`src/rtl/diaosi_scoreboard_pkg.sv`:
```
// Shared types and default constants for the diaosi hazard/forwarding scoreboard.
package diaosi_scoreboard_pkg;

  localparam int DEF_DEPTH       = 3;
  localparam int DEF_ALU_LAT     = 1;
  localparam int DEF_LOAD_LAT    = 2;
  localparam int DEF_FLUSH_DEPTH = 1;

  // Forward select: 0 is the register file, k selects the stage holding age k.
  localparam int FWD_W = $clog2(DEF_DEPTH + 1);
  typedef logic [FWD_W-1:0] fwd_sel_t;
  localparam fwd_sel_t FWD_REGFILE = '0;

  // Age is stored wide enough for any practical DEPTH (up to 255).
  localparam int AGE_W = 8;
  typedef logic [AGE_W-1:0] age_t;

  typedef struct packed {
    logic valid;
    age_t age;
    logic is_load;
  } sb_entry_t;

endpackage

```
`src/rtl/diaosi_scoreboard_sb_entry.sv`:
```
// One tracked register: set on issue, aged every cycle, squashed by flush while young.
module diaosi_sb_entry
  import diaosi_scoreboard_pkg::*;
#(
  parameter int DEPTH       = DEF_DEPTH,
  parameter int FLUSH_DEPTH = DEF_FLUSH_DEPTH
) (
  input  logic      clk,
  input  logic      srst,
  input  logic      set,
  input  logic      set_load,
  input  logic      flush,
  output sb_entry_t ent
);

  sb_entry_t ent_reg;
  sb_entry_t ent_next;

  always_comb begin
    ent_next = ent_reg;
    // Flush looks at the pre-aging age, then survivors advance.
    if (flush && ent_reg.valid && (int'(ent_reg.age) <= FLUSH_DEPTH)) begin
      ent_next = '0;
    end
    if (ent_next.valid) begin
      if (int'(ent_next.age) >= DEPTH) begin
        ent_next = '0;
      end else begin
        ent_next.age = ent_next.age + age_t'(1);
      end
    end
    // A new producer replaces whatever was in flight, including one retiring now.
    if (set) begin
      ent_next.valid   = 1'b1;
      ent_next.age     = age_t'(1);
      ent_next.is_load = set_load;
    end
  end

  always_ff @(posedge clk) begin
    if (srst) begin
      ent_reg <= '0;
    end else begin
      ent_reg <= ent_next;
    end
  end

  assign ent = ent_reg;

endmodule

```
`src/rtl/diaosi_scoreboard.sv`:
```
// Decode-stage scoreboard: load-use stall and per-operand forward selects.
// Optional SCOREBOARD_STATS_EN adds a saturating stall-cycle counter output.
module diaosi_scoreboard
  import diaosi_scoreboard_pkg::*;
#(
  parameter int NREGS       = 32,
  parameter int DEPTH       = DEF_DEPTH,
  parameter int ALU_LAT     = DEF_ALU_LAT,
  parameter int LOAD_LAT    = DEF_LOAD_LAT,
  parameter int FLUSH_DEPTH = DEF_FLUSH_DEPTH
) (
  input  logic                         CLK,
  input  logic                         RST,
  input  logic                         issue_valid,
  input  logic                         issue_wen,
  input  logic                         issue_load,
  input  logic [$clog2(NREGS)-1:0]     issue_rd,
  input  logic [$clog2(NREGS)-1:0]     rs_idx,
  input  logic [$clog2(NREGS)-1:0]     rt_idx,
  input  logic                         rs_used,
  input  logic                         rt_used,
  input  logic                         flush,
  output logic                         stall,
  output logic [$clog2(DEPTH+1)-1:0]   fwd_a,
  output logic [$clog2(DEPTH+1)-1:0]   fwd_b
`ifdef SCOREBOARD_STATS_EN
  ,
  output logic [31:0]                  stall_count
`endif
);

  localparam int RW = $clog2(NREGS);
  localparam int FW = $clog2(DEPTH + 1);

  sb_entry_t entries [NREGS];
  logic      accept;
  logic      stall_a;
  logic      stall_b;

  assign accept     = issue_valid & ~stall & ~flush;
  assign entries[0] = '0;

  genvar gi;
  generate
    for (gi = 1; gi < NREGS; gi++) begin : g_entry
      diaosi_sb_entry #(
        .DEPTH       (DEPTH),
        .FLUSH_DEPTH (FLUSH_DEPTH)
      ) u_entry (
        .clk      (CLK),
        .srst     (RST),
        .set      (accept && issue_wen && (issue_rd == RW'(gi))),
        .set_load (issue_load),
        .flush    (flush),
        .ent      (entries[gi])
      );
    end
  endgenerate

  // Returns {stall, forward select} for one operand.
  function automatic logic [FW:0] lookup(input sb_entry_t e, input logic used,
                                         input logic [RW-1:0] idx);
    logic [FW:0] r;
    int          req;
    r   = '0;
    req = e.is_load ? LOAD_LAT : ALU_LAT;
    if (used && (idx != '0) && e.valid) begin
      if (int'(e.age) < req) r[FW] = 1'b1;
      else                   r[FW-1:0] = FW'(e.age);
    end
    return r;
  endfunction

  always_comb begin
    {stall_a, fwd_a} = lookup(entries[rs_idx], rs_used, rs_idx);
    {stall_b, fwd_b} = lookup(entries[rt_idx], rt_used, rt_idx);
  end

  assign stall = stall_a | stall_b;

`ifdef SCOREBOARD_STATS_EN
  logic [31:0] stall_count_reg;

  always_ff @(posedge CLK) begin
    if (RST) begin
      stall_count_reg <= '0;
    end else if (stall && (stall_count_reg != 32'hFFFF_FFFF)) begin
      stall_count_reg <= stall_count_reg + 32'd1;
    end
  end

  assign stall_count = stall_count_reg;
`endif

endmodule

```
`config.mk`:
```
export PLATFORM = ihp-sg13g2
export DESIGN_NAME = diaosi_scoreboard
export DESIGN_NICKNAME = d
export VERILOG_FILES = /design/src/rtl/diaosi_scoreboard_pkg.sv /design/src/rtl/diaosi_scoreboard_sb_entry.sv /design/src/rtl/diaosi_scoreboard.sv
export SDC_FILE = /design/constraint.sdc
export NUM_CORES = 1
export LEC_CHECK = 0
export BUFFER_PORTS_ARGS = -buffer_cell sg13g2_buf_4
export CAP_MARGIN = 5
export CORE_MARGIN = 20
export CORE_UTILIZATION = 50
export CTS_CLUSTER_DIAMETER = 100
export DETAILED_ROUTE_END_ITERATION = 8
export PLACE_DENSITY = 0.68
export REMOVE_ABC_BUFFERS = 1
export SYNTH_ARGS = -nofsm -noshare
export SYNTH_HDL_FRONTEND = slang
export SYNTH_SLANG_ARGS = --single-unit
```
`constraint.sdc`:
```
create_clock -name CLK -period 2.85 [get_ports CLK]
set_input_delay 0.1425 -clock CLK [delete_from_list [all_inputs] [get_ports CLK]]
set_output_delay 0.1425 -clock CLK [all_outputs]
set_load 0.02 [all_outputs]
```
==> results of run 1 <==
-- per-stage QoR --
| step | area (µm²) | cells | total power (W) | setup TNS, ns | hold WS (ns) |
|---|---|---|---|---|---|
| global placement | 34690 | 2148 | 0.006399 | 0 | 0.2694 |
| finish | 36790 | 2201 | 0.009956 | 0 | 0.1540 |
| floorplan | 32890 | 1939 | 0.006195 | -1.205 | 0.1952 |
| CTS | 36790 | 2201 | 0.009979 | 0 | 0.1209 |
| detailed placement | 34690 | 2148 | 0.006404 | 0 | 0.2709 |
| global route | 36790 | 2201 | 0.01018 | 0 | 0.1235 |
-- cell usage after synthesis, types with 2 or more instances --
library cell,n
nand3_1,24
or4_2,2
nor2b_2,4
nand2_1,94
nor2_2,3
a21oi_1,162
buf_1,143
and3_1,18
and2_1,51
nor2b_1,18
a21o_1,23
nor4_2,21
nor3_2,2
buf_2,24
mux2_2,3
or2_1,10
and4_1,177
nor4_1,35
buf_4,24
mux4_1,66
mux2_1,57
buf_8,55
a221oi_1,10
nand3b_1,3
buf_16,11
nand4_1,47
nor2_1,137
a22oi_1,38
inv_1,89
nand2b_1,38
inv_2,6
nor3_1,67
nand2_2,4
or3_1,5
inv_4,3
o21ai_1,96
dfrbpq_1,310
or4_1,5
-- placed cells by master, fill, tap and decap left out, types with 23 or more instances in the layout --
master | netlist | layout
o21ai_1 | 96 | 96
tiehi | 1 | 310
a22oi_1 | 38 | 38
nor3_1 | 67 | 67
and2_1 | 51 | 51
mux4_1 | 66 | 66
inv_1 | 89 | 89
dfrbpq_1 | 310 | 310
and4_1 | 177 | 177
nand3_1 | 24 | 24
nor4_1 | 35 | 35
buf_16 | 11 | 41
a21oi_1 | 162 | 162
mux2_1 | 57 | 57
nand2_1 | 94 | 94
buf_1 | 143 | 158
buf_4 | 24 | 30
a21o_1 | 23 | 23
nor2_1 | 137 | 137
nand4_1 | 47 | 47
nand2b_1 | 38 | 38
-- worst max-delay path by stage --
stage                                                from                                    end  slack, ns
floorplan           g_entry[31].u_entry.ent[8]$_SDFF_PP0_  g_entry[15].u_entry.ent[0]$_SDFF_PP0_      -0.03
global placement                                rs_idx[0]   g_entry[6].u_entry.ent[1]$_SDFF_PP0_       0.32
detailed placement                              rs_idx[0]   g_entry[6].u_entry.ent[1]$_SDFF_PP0_       0.13
CTS                 g_entry[31].u_entry.ent[7]$_SDFF_PP0_                                  stall       0.31
global route        g_entry[31].u_entry.ent[8]$_SDFF_PP0_                                  stall       0.12
finish              g_entry[31].u_entry.ent[8]$_SDFF_PP0_                                  stall       0.27
-- per-layer routing --
metal	routed length (µm)	vias up	global-route usage, %
Metal2	34630	6816	24.36
Metal1	-	7405	-
Metal3	30600	640	15.91
Metal4	4922	18	0.8255
Metal5	84	-	0
-- power breakdown --
group | total (W) | internal [W] | switching [W]
registers | 0.00590 | 0.00590 | 0.00000418
clock network | 0.00358 | 0.00232 | 0.00126
logic | 0.000468 | 0.000192 | 0.000276
-- worst max-delay path: cells and delay by family, from the launching register on --
kind	cells	cell delay, ns
AND/OR/NAND/NOR	3	0.43
flip-flops	1	0.18
buffers and inverters	3	0.43
AO/OA/AOI/OAI	5	1.10
-- kinds of logic after synthesis --
group / count (synthesis) / synth area share (%)
flops: 310 / 44.59
simple gates: 766 / 23.75
compound gates: 329 / 9.367
buf+inv: 356 / 11.67
mux: 126 / 10.60
other cells: 1 / 0.02131
-- final cells by class --
type	instances	area, µm²
inverters	98	560.7
flip-flops and latches	310	15190
clock inverters	2	14.52
multi-input cells	1221	14890
repair buffers	210	1818
clock buffers	50	2072
tie cells	310	2250
fillers	3603	30200
==> impl_results.md, run 1 <==
* Initial DRC count at between 1,000 and 1,500
* Max clock buf depth at 3
* Height of the die at approximately 300 µm
* Total Routing Usage GR at about a tenth
* Library cells used by synthesis at between 40 and 50
* Min-delay src: issue_rd[2]
* Global-route wire length before repair at 105.7 mm
* Final period utilization at between 90% and 100%
* Tapcells at 0
* Final Max Tran Viols at 0
* Outcome: finished clean
* Synth top area share at approximately 45%
* Port bufs at 27
* Post-synthesis sequential area ratio at 44.59%
* Nets at approximately 2,200
* WS Path Type: reg2out
* # setup viols final at 0
* Post-place setup slack at between 0.1 and 0.15 ns
* Root buf cell: buf_8
* Post-Syn Area at 0.03406 mm²
* Worst EP required at roughly 2.7 ns
* # rows at slightly below 70
* Drt pass-1 iters at 5
* Worst reg2reg path endpoint: g_entry[5].u_entry.ent[5]$_SDFF_PP0_
* Post-CTS setup buffer count at 0
* Share of layout cells above drive strength 1 at about 6.9%
* Top_reg_cell synth: dfrbpq_1
* Global route total overflow at 0
* Avg WL per Cell at ~32 µm
* Placer congestion estimate at between 0.5 and 0.6
* Pins over their fanout limit at 0
* H-tree Lvls at 3
* Synth top area cells: dfrbpq_1, and4_1, mux4_1, a21oi_1, buf_8
* Initial core utilization at roughly 50%
* DRC at 0
* Area Overhead vs Synth at 8.023%
* CP Max Fanout at 8
* Post-CTS Resized at 0
* PnR worst setup slack at approximately 0.27 ns
* Via density at a little under 7
* Seq cells post-synth at slightly above 300
* Post-Syn Instances at 1,888
* Crit start category: flop
* HPWL Detailed at around 56 mm
* CTS Hold Buffers Added at 1
* Routed WL at 70.23 mm
* Pleak at 2075 nW
* R2R Path Start: g_entry[31].u_entry.ent[8]$_SDFF_PP0_
* Die area at ~0.091 mm²
* FF-to-FF path depth at 12
* RSZ-0062 raised after global routing: false
* Vias in the first global route at ~15,000
* CTS Sinks at between 300 and 400
* Largest net degree at the start of global routing at 9
* Max-slew headroom at roughly 78%
* Chip width at ~300 µm
* Layout Utilization at between 50 and 60%
* N_diodes at 0
* Core area at ~0.067 mm²
* CTS tree: built
* Post-Syn Area per Cell at between 15 and 20 µm²
* Initial antenna violation count at 0
* Power Density at roughly 270 mW/mm²
* Max Cap Viol at 0
* R2R Setup Slk at roughly 0.31 ns
* Clock latency on the worst-skew pair at approximately 0.32 ns
* Hold Crit Class: in2reg
* Via count at approximately 15,000
* Arr. time, crit path at around 2.4 ns
* CP Cell Sequence: nor4_2, a21oi_1, a221oi_1, a21o_1, nand4_1, a221oi_1, o21ai_1, buf_2, buf_1, nand2_1, buf_4
* TritonCTS buffer count at slightly below 50
* Synth warn at 1
* CP peak stage delay at 0.32 ns
* Max reg flops at 310
* CP max-delay cell: o21ai_1
* Clock-pin slew on the worst setup and hold paths at roughly 0.030 ns
* Clk_skew at around 0.012 ns
* IO Count at 28
* Cell taking the most area after synthesis: dfrbpq_1
* Worst Tran Pin Value at around 0.55 ns
* Peak supply drop at about 3.6 mV
* Worst Hold End: g_entry[2].u_entry.ent[9]$_SDFF_PP0_
* Final hold violation count at 0
* Hold path depth at 4
* Most Frequent Cell on Critical Path: a221oi_1
* Final ANT Viol Nets at 0
* Fmax at a little under 0.4 GHz
* Kind of end point of the critical path: output port
* Tmin final at ~2.6 ns
No activity file was read; power rests on OpenSTA's default activity.
==> run 2, diff against run 1 <==
CTS_CLUSTER_SIZE = 6   (was not set)
clock period = 3.3 ns   (was 2.85 ns; I/O delays follow)
==> run 2 against run 1 <==
Compared with the run above:
- clock skew grew 0.0010 ns
- via count grew 1.1%
- combinational power shrank 15%
- routed wire length shrank 0.59%
- global-route usage shrank 0.088 points
- clock power grew 9.5%
- power shrank 5.4%
- largest power group unchanged
- sequential share of layout area shrank 0.55 points
- sequential power shrank 14%
==> impl_results.md, run 2 (synthesized netlist as in run 1, its figures left out) <==
* Outcome: finished clean
* Kind of end point of the critical path: output port
* DRC at 0
* Overall Power at roughly 0.0094 W
* Routed WL at 69.82 mm
* # setup viols final at 0
* Via density at roughly 6.8
* H-tree Lvls at 3
* Avg WL per Cell at approximately 32 µm
* Post-CTS Resized at 0
* Final non-filler cell area at around 0.037 mm²
* Worst EP required at 3.13 ns
* Pins over their fanout limit at 0
* # rows at between 60 and 70
* Int Power at roughly 0.0079 W
* Max-slew headroom at between 80% and 90%
* Placed cell area at 0.03449 mm²
* Die area at 0.09060 mm²
* FF-to-FF path depth at 12
* Largest net degree at the start of global routing at 9
* Metal3 WL at around 31 mm
* HPWL Detailed at about 55 mm
* Placer congestion estimate at between 0.5 and 0.6
* Height of the die at between 300 and 400 µm
* Hold path depth at 3
* Arr. time, crit path at between 2 and 2.5 ns
* Area Overhead vs Synth at 9.477%
* CP Max Fanout at 8
* Vias in the first global route at 14,630
* Port bufs at 27
* R2R Setup Slk at between 0.8 and 0.9 ns
* Min-delay src: RST
* TritonCTS buffer count at 62
* CTS Sinks at slightly above 300
* Clock latency on the worst-skew pair at roughly 0.35 ns
* Hold Crit Class: in2reg
* Core area at roughly 0.067 mm²
* N_diodes at 0
* Combinational power share at about 4.2%
* Post-CTS setup buffer count at 0
* Clock-pin slew on the worst setup and hold paths at about 0.020 ns
* Global-route wire length before repair at between 100 and 150 mm
* Max Cap Viol at 0
* Max reg flops at between 300 and 400
* CTS tree: built
* Final period utilization at 78.40%
* Worst reg2reg path endpoint: g_entry[9].u_entry.ent[8]$_SDFF_PP0_
* Peak supply drop at roughly 4.5 mV
* Chip width at approximately 300 µm
* CTS Hold Buffers Added at 0
* DRT Metal2 WL at around 34 mm
* Drt pass-1 iters at 5
* Sw frac at between 10% and 20%
* Share of layout cells above drive strength 1 at under 10%
* Final hold violation count at 0
* Tmin final at approximately 2.6 ns
* Total Routing Usage GR at around 10%
* Initial core utilization at about half
* Layout Utilization at 55.65%
* Final ANT Viol Nets at 0
* R2R Path Start: g_entry[31].u_entry.ent[8]$_SDFF_PP0_
* Via count at roughly 15,000
* Power Density at between 200 and 300 mW/mm²
* Worst Tran Pin Value at 0.4954 ns
* IO Count at 28
* Metal4 wire length at 4.648 mm
* Pleak at 2060 nW
* Setup TNS at 0 ns
* Fmax at between 0.3 and 0.4 GHz
* Fill count at roughly 3,600
* WS Path Type: reg2out
* Initial antenna violation count at 0
* Crit start category: flop
* Critical Path Start: g_entry[19].u_entry.ent[8]$_SDFF_PP0_
* Max clock buf depth at 3
* Global route total overflow at 0
* Most frequent cells in the layout: dfrbpq_1, tiehi, and4_1
* Net Sw Power at roughly 0.0015 W
* Worst Hold End: g_entry[23].u_entry.ent[5]$_SDFF_PP0_
* Clock share of power at approximately two fifths
* Tapcells at 0
* Initial DRC count at ~1,100
* Final Max Tran Viols at 0
* Power share of the sequential group at a little over half
* Clk_skew at roughly 0.013 ns
* RSZ-0062 raised after global routing: false
* Root buf cell: buf_8
* Nets at ~2,200
[run 2: cell count changes in the layout (fill, tap and decap cells not counted)]
cell           before  now
inv_4               3    4
inv_1              89   90
buf_16             41   56
buf_1             158  156
buf_4              30   28
buf_2              19    5
inv_2               8    6
dlygate4sd3_1       1    0
[run 2: final cells by class]
| type | instances | area, µm² | area share (%) |
|---|---|---|---|
| flip-flops and latches | 310 | 15190 | 40.73 |
| repair buffers | 190 | 1608 | 4.311 |
| clock buffers | 66 | 2776 | 7.445 |
| inverters | 98 | 560.7 | 1.504 |
| tie cells | 310 | 2250 | 6.034 |
| multi-input cells | 1221 | 14890 | 39.93 |
| clock inverters | 2 | 16.33 | 0.04380 |
[run 2: worst max-delay path: stages (launching register included)]
cell,delay [ns]
dfrbpq_1,0.17
nor3_1,0.23
and3_1,0.26
mux2_1,0.14
nor4_1,0.04
nor4_1,0.18
and4_1,0.22
nand4_1,0.15
buf_1,0.20
buf_1,0.18
buf_1,0.11
nand2_1,0.07
buf_4,0.12
[run 2: layer usage]
metal,track usage (%),up-vias,share of wire [%]
Metal1,-,7390,-
Metal2,24.23,7013,49
Metal3,16.02,636,44
Metal4,0.4175,6,6.7
Metal5,0,-,0.077
[run 2: how the worst max path moves through the flow]
stage	to	slack, ns	depth (start not counted)
3_5_place_dp	g_entry[6].u_entry.ent[9]$_SDFF_PP0_	0.59	14
6_report	stall	0.71	12
3_3_place_gp	g_entry[7].u_entry.ent[1]$_SDFF_PP0_	0.68	14
4_1_cts	stall	0.70	12
2_1_floorplan	g_entry[15].u_entry.ent[0]$_SDFF_PP0_	0.42	9
5_1_grt	stall	0.53	12
[run 2: power groups by stage]
stage | sequential, W | combinational [W] | clock (W)
detailed placement | 0.00514 | 0.000386 | 0
finish | 0.00510 | 0.000397 | 0.00392
CTS | 0.00510 | 0.000387 | 0.00395
global placement | 0.00514 | 0.000382 | 0
global route | 0.00510 | 0.000429 | 0.00409
floorplan | 0.00514 | 0.000211 | 0
[run 2: through the flow]
step / std cells / worst slack, ns / hold slack, ns
2_1_floorplan: 1939 / 0.4218 / 0.2177
3_3_place_gp: 2129 / 0.6819 / 0.2692
3_5_place_dp: 2129 / 0.5940 / 0.2695
4_1_cts: 2197 / 0.7032 / 0.08171
5_1_grt: 2197 / 0.5344 / 0.07847
6_report: 2197 / 0.7128 / 0.1101
==> run 3, diff against run 2 <==
PLACE_DENSITY = 0.7   (was 0.68)
clock period = 2.15 ns   (was 3.3 ns; I/O delays follow)
==> run 3 against run 2 <==
Compared with the run above:
- combinational power is 69% higher
- utilization is 3.6 points higher
- hold slack worse by 0.049 ns
- the flow now finishes with violations (setup timing)
- highest routed layer unchanged
- sequential power is 54% higher
- die area stayed put
- non-clock buffer count is 166 higher
- largest power group unchanged
==> impl_results.md, run 3 (synthesized netlist as in run 1, its figures left out) <==
* Outcome: finished with violations
* Failing checks: setup timing
* CTS Hold Buffers Added at 0
* Max clock buf depth at 3
* Area Overhead vs Synth at 16.54%
* Most common cell after layout, fill and taps aside: tiehi
* Metal3 WL at about 32 mm
* Crit start category: flop
* # rows at 68
* CP Cell Sequence: nor4_2, buf_1, nand2_2, o21ai_1, a221oi_1, nor4_2, and4_1, nand4_1, buf_4, buf_4, buf_2, nand4_1, buf_4, and4_1
* Initial core utilization at 50.84%
* Arr. time, crit path at between 2 and 2.5 ns
* Avg WL per Cell at 31.27 µm
* Critical Path Start: g_entry[31].u_entry.ent[8]$_SDFF_PP0_
* Fill count at around 3,400
* RSZ-0062 raised after global routing: true
* Metal4 wire length at around 5.4 mm
* Global route total overflow at 0
* Share of layout cells above drive strength 1 at about an eighth
* Largest net degree at the start of global routing at 9
* H-tree Lvls at 3
* Power Density at between 300 and 400 mW/mm²
* Clock latency on the worst-skew pair at between 0.3 and 0.4 ns
* Die area at ~0.091 mm²
* Via count at between 15,000 and 20,000
* PnR worst setup slack at -0.02657 ns
* Placer congestion estimate at ~0.56
* Pins over their fanout limit at 0
* Most frequent cells in the layout: tiehi, dfrbpq_1, buf_1
* Tapcells at 0
* Pleak at a little under 2000 nW
* Initial antenna violation count at 0
* Total Routing Usage GR at about a tenth
* Routed WL at roughly 74 mm
* Overall Power at ~0.014 W
* Initial DRC count at 1,061
* Peak supply drop at between 5 and 6 mV
* WS Path Type: reg2reg
* Port bufs at 27
* Hold Crit Class: in2reg
* CTS Sinks at between 300 and 400
* CP delay by family, top: simple AND/OR/NAND/NOR gates
* Drt pass-1 iters at 5
* Worst Tran Pin Value at a little under 0.5 ns
* Chip width at between 300 and 400 µm
* Via density at 6.694
* CP Max Fanout at 8
* Max Cap Viol at 0
* R2R Path Start: g_entry[31].u_entry.ent[8]$_SDFF_PP0_
* Max-slew headroom at between 80% and 90%
* Core area at between 0.06 and 0.07 mm²
* Final period utilization at 101.2%
* # setup viols final at 34
* Kind of end point of the critical path: flop
* Clk_skew at around 0.012 ns
* Multi-input gate area at 0.01500 mm²
* DRC at 0
* TritonCTS buffer count at 61
* Min-delay src: flush
* DRT Metal2 WL at roughly 37 mm
* Layout Utilization at 59.25%
* Clock-pin slew on the worst setup and hold paths at around 0.02 ns
* Most Frequent Cell on Critical Path: buf_4
* Vias in the first global route at approximately 15,000
* Root buf cell: buf_8
* Post-place setup slack at -0.1225 ns
* CTS tree: built
* HPWL Detailed at roughly 57 mm
* Max reg flops at between 300 and 400
* CP Buf/Inv Count at 5
* Final ANT Viol Nets at 0
* CP peak stage delay at ~0.21 ns
* N_diodes at 0
* CP max-delay cell: and4_1
* Tmin final at approximately 2.2 ns
* Final Max Tran Viols at 0
* IO Count at 28
* Reg area at approximately 0.015 mm²
* Worst EP required at around 2.4 ns
* Nets at approximately 2,400
* Final hold violation count at 0
* Fmax at 0.4594 GHz
* Height of the die at 301.0 µm
* Global-route wire length before repair at about 110 mm
run 3: cell count changes in the layout (fill, tap and decap cells not counted), sizes merged:
cell and change:
inv -1, buf +165
run 3: final cells by class:
cell class / instances / share of cell area (%)
Inverter: 98 / 1.435
Timing Repair Buffer: 356 / 9.819
Clock inverter: 1 / 0.01828
Sequential cell: 310 / 38.33
Tie cell: 310 / 5.668
Clock buffer: 65 / 6.935
Multi-Input combinational cell: 1221 / 37.79
run 3: per-stage QoR:
| step | area, µm² | instances | hold slack [ns] | setup TNS [ns] |
|---|---|---|---|---|
| final | 39690 | 2361 | 0.06073 | -0.3756 |
| after global routing | 39690 | 2361 | 0.02753 | -12.50 |
| after CTS | 39010 | 2333 | 0.02335 | -0.04871 |
| after detailed placement | 36050 | 2254 | 0.2709 | -6.369 |
| after global placement | 36050 | 2254 | 0.2695 | -1.756 |
| after floorplan | 32890 | 1939 | 0.1602 | -199.71 |
run 3: final timing paths:
check / endpoint / slack [ns] / depth (start not counted)
min: g_entry[24].u_entry.ent[2]$_SDFF_PP0_ / 0.06 / 4
max: g_entry[31].u_entry.ent[5]$_SDFF_PP0_ / -0.03 / 14
min reg2reg: g_entry[2].u_entry.ent[7]$_SDFF_PP0_ / 0.28 / 1
max reg2reg: g_entry[31].u_entry.ent[5]$_SDFF_PP0_ / -0.03 / 14
run 3: timing repair:
item,CTS,global route
pin swaps,23,74
gates resized for setup,14,68
setup buffers,18,32
endpoints found under the hold margin,0,0
setup endpoints to repair,25,280
run 3: per-layer routing:
layer	global-route usage [%]	share of wire, %
Metal5	0	0.049
Metal4	0.8825	7.3
Metal3	16.20	43
Metal2	25.63	50
run 3: report_power, final:
part	internal (W)	switching [W]
Clock	0.00406	0.00189
Combinational	0.000288	0.000384
Sequential	0.00782	0.00000533
Total	0.0122	0.00227
run 3: worst register-to-register path: stages (launching register included):
cell and delay, ns:
dfrbpq_2 0.18, nor4_2 0.19, buf_1 0.14, nand2_2 0.09, o21ai_1 0.12, a221oi_1 0.12
nor4_2 0.16, and4_1 0.21, nand4_1 0.15, buf_4 0.12, buf_4 0.10, buf_2 0.09
nand4_1 0.08, buf_4 0.14, and4_1 0.16
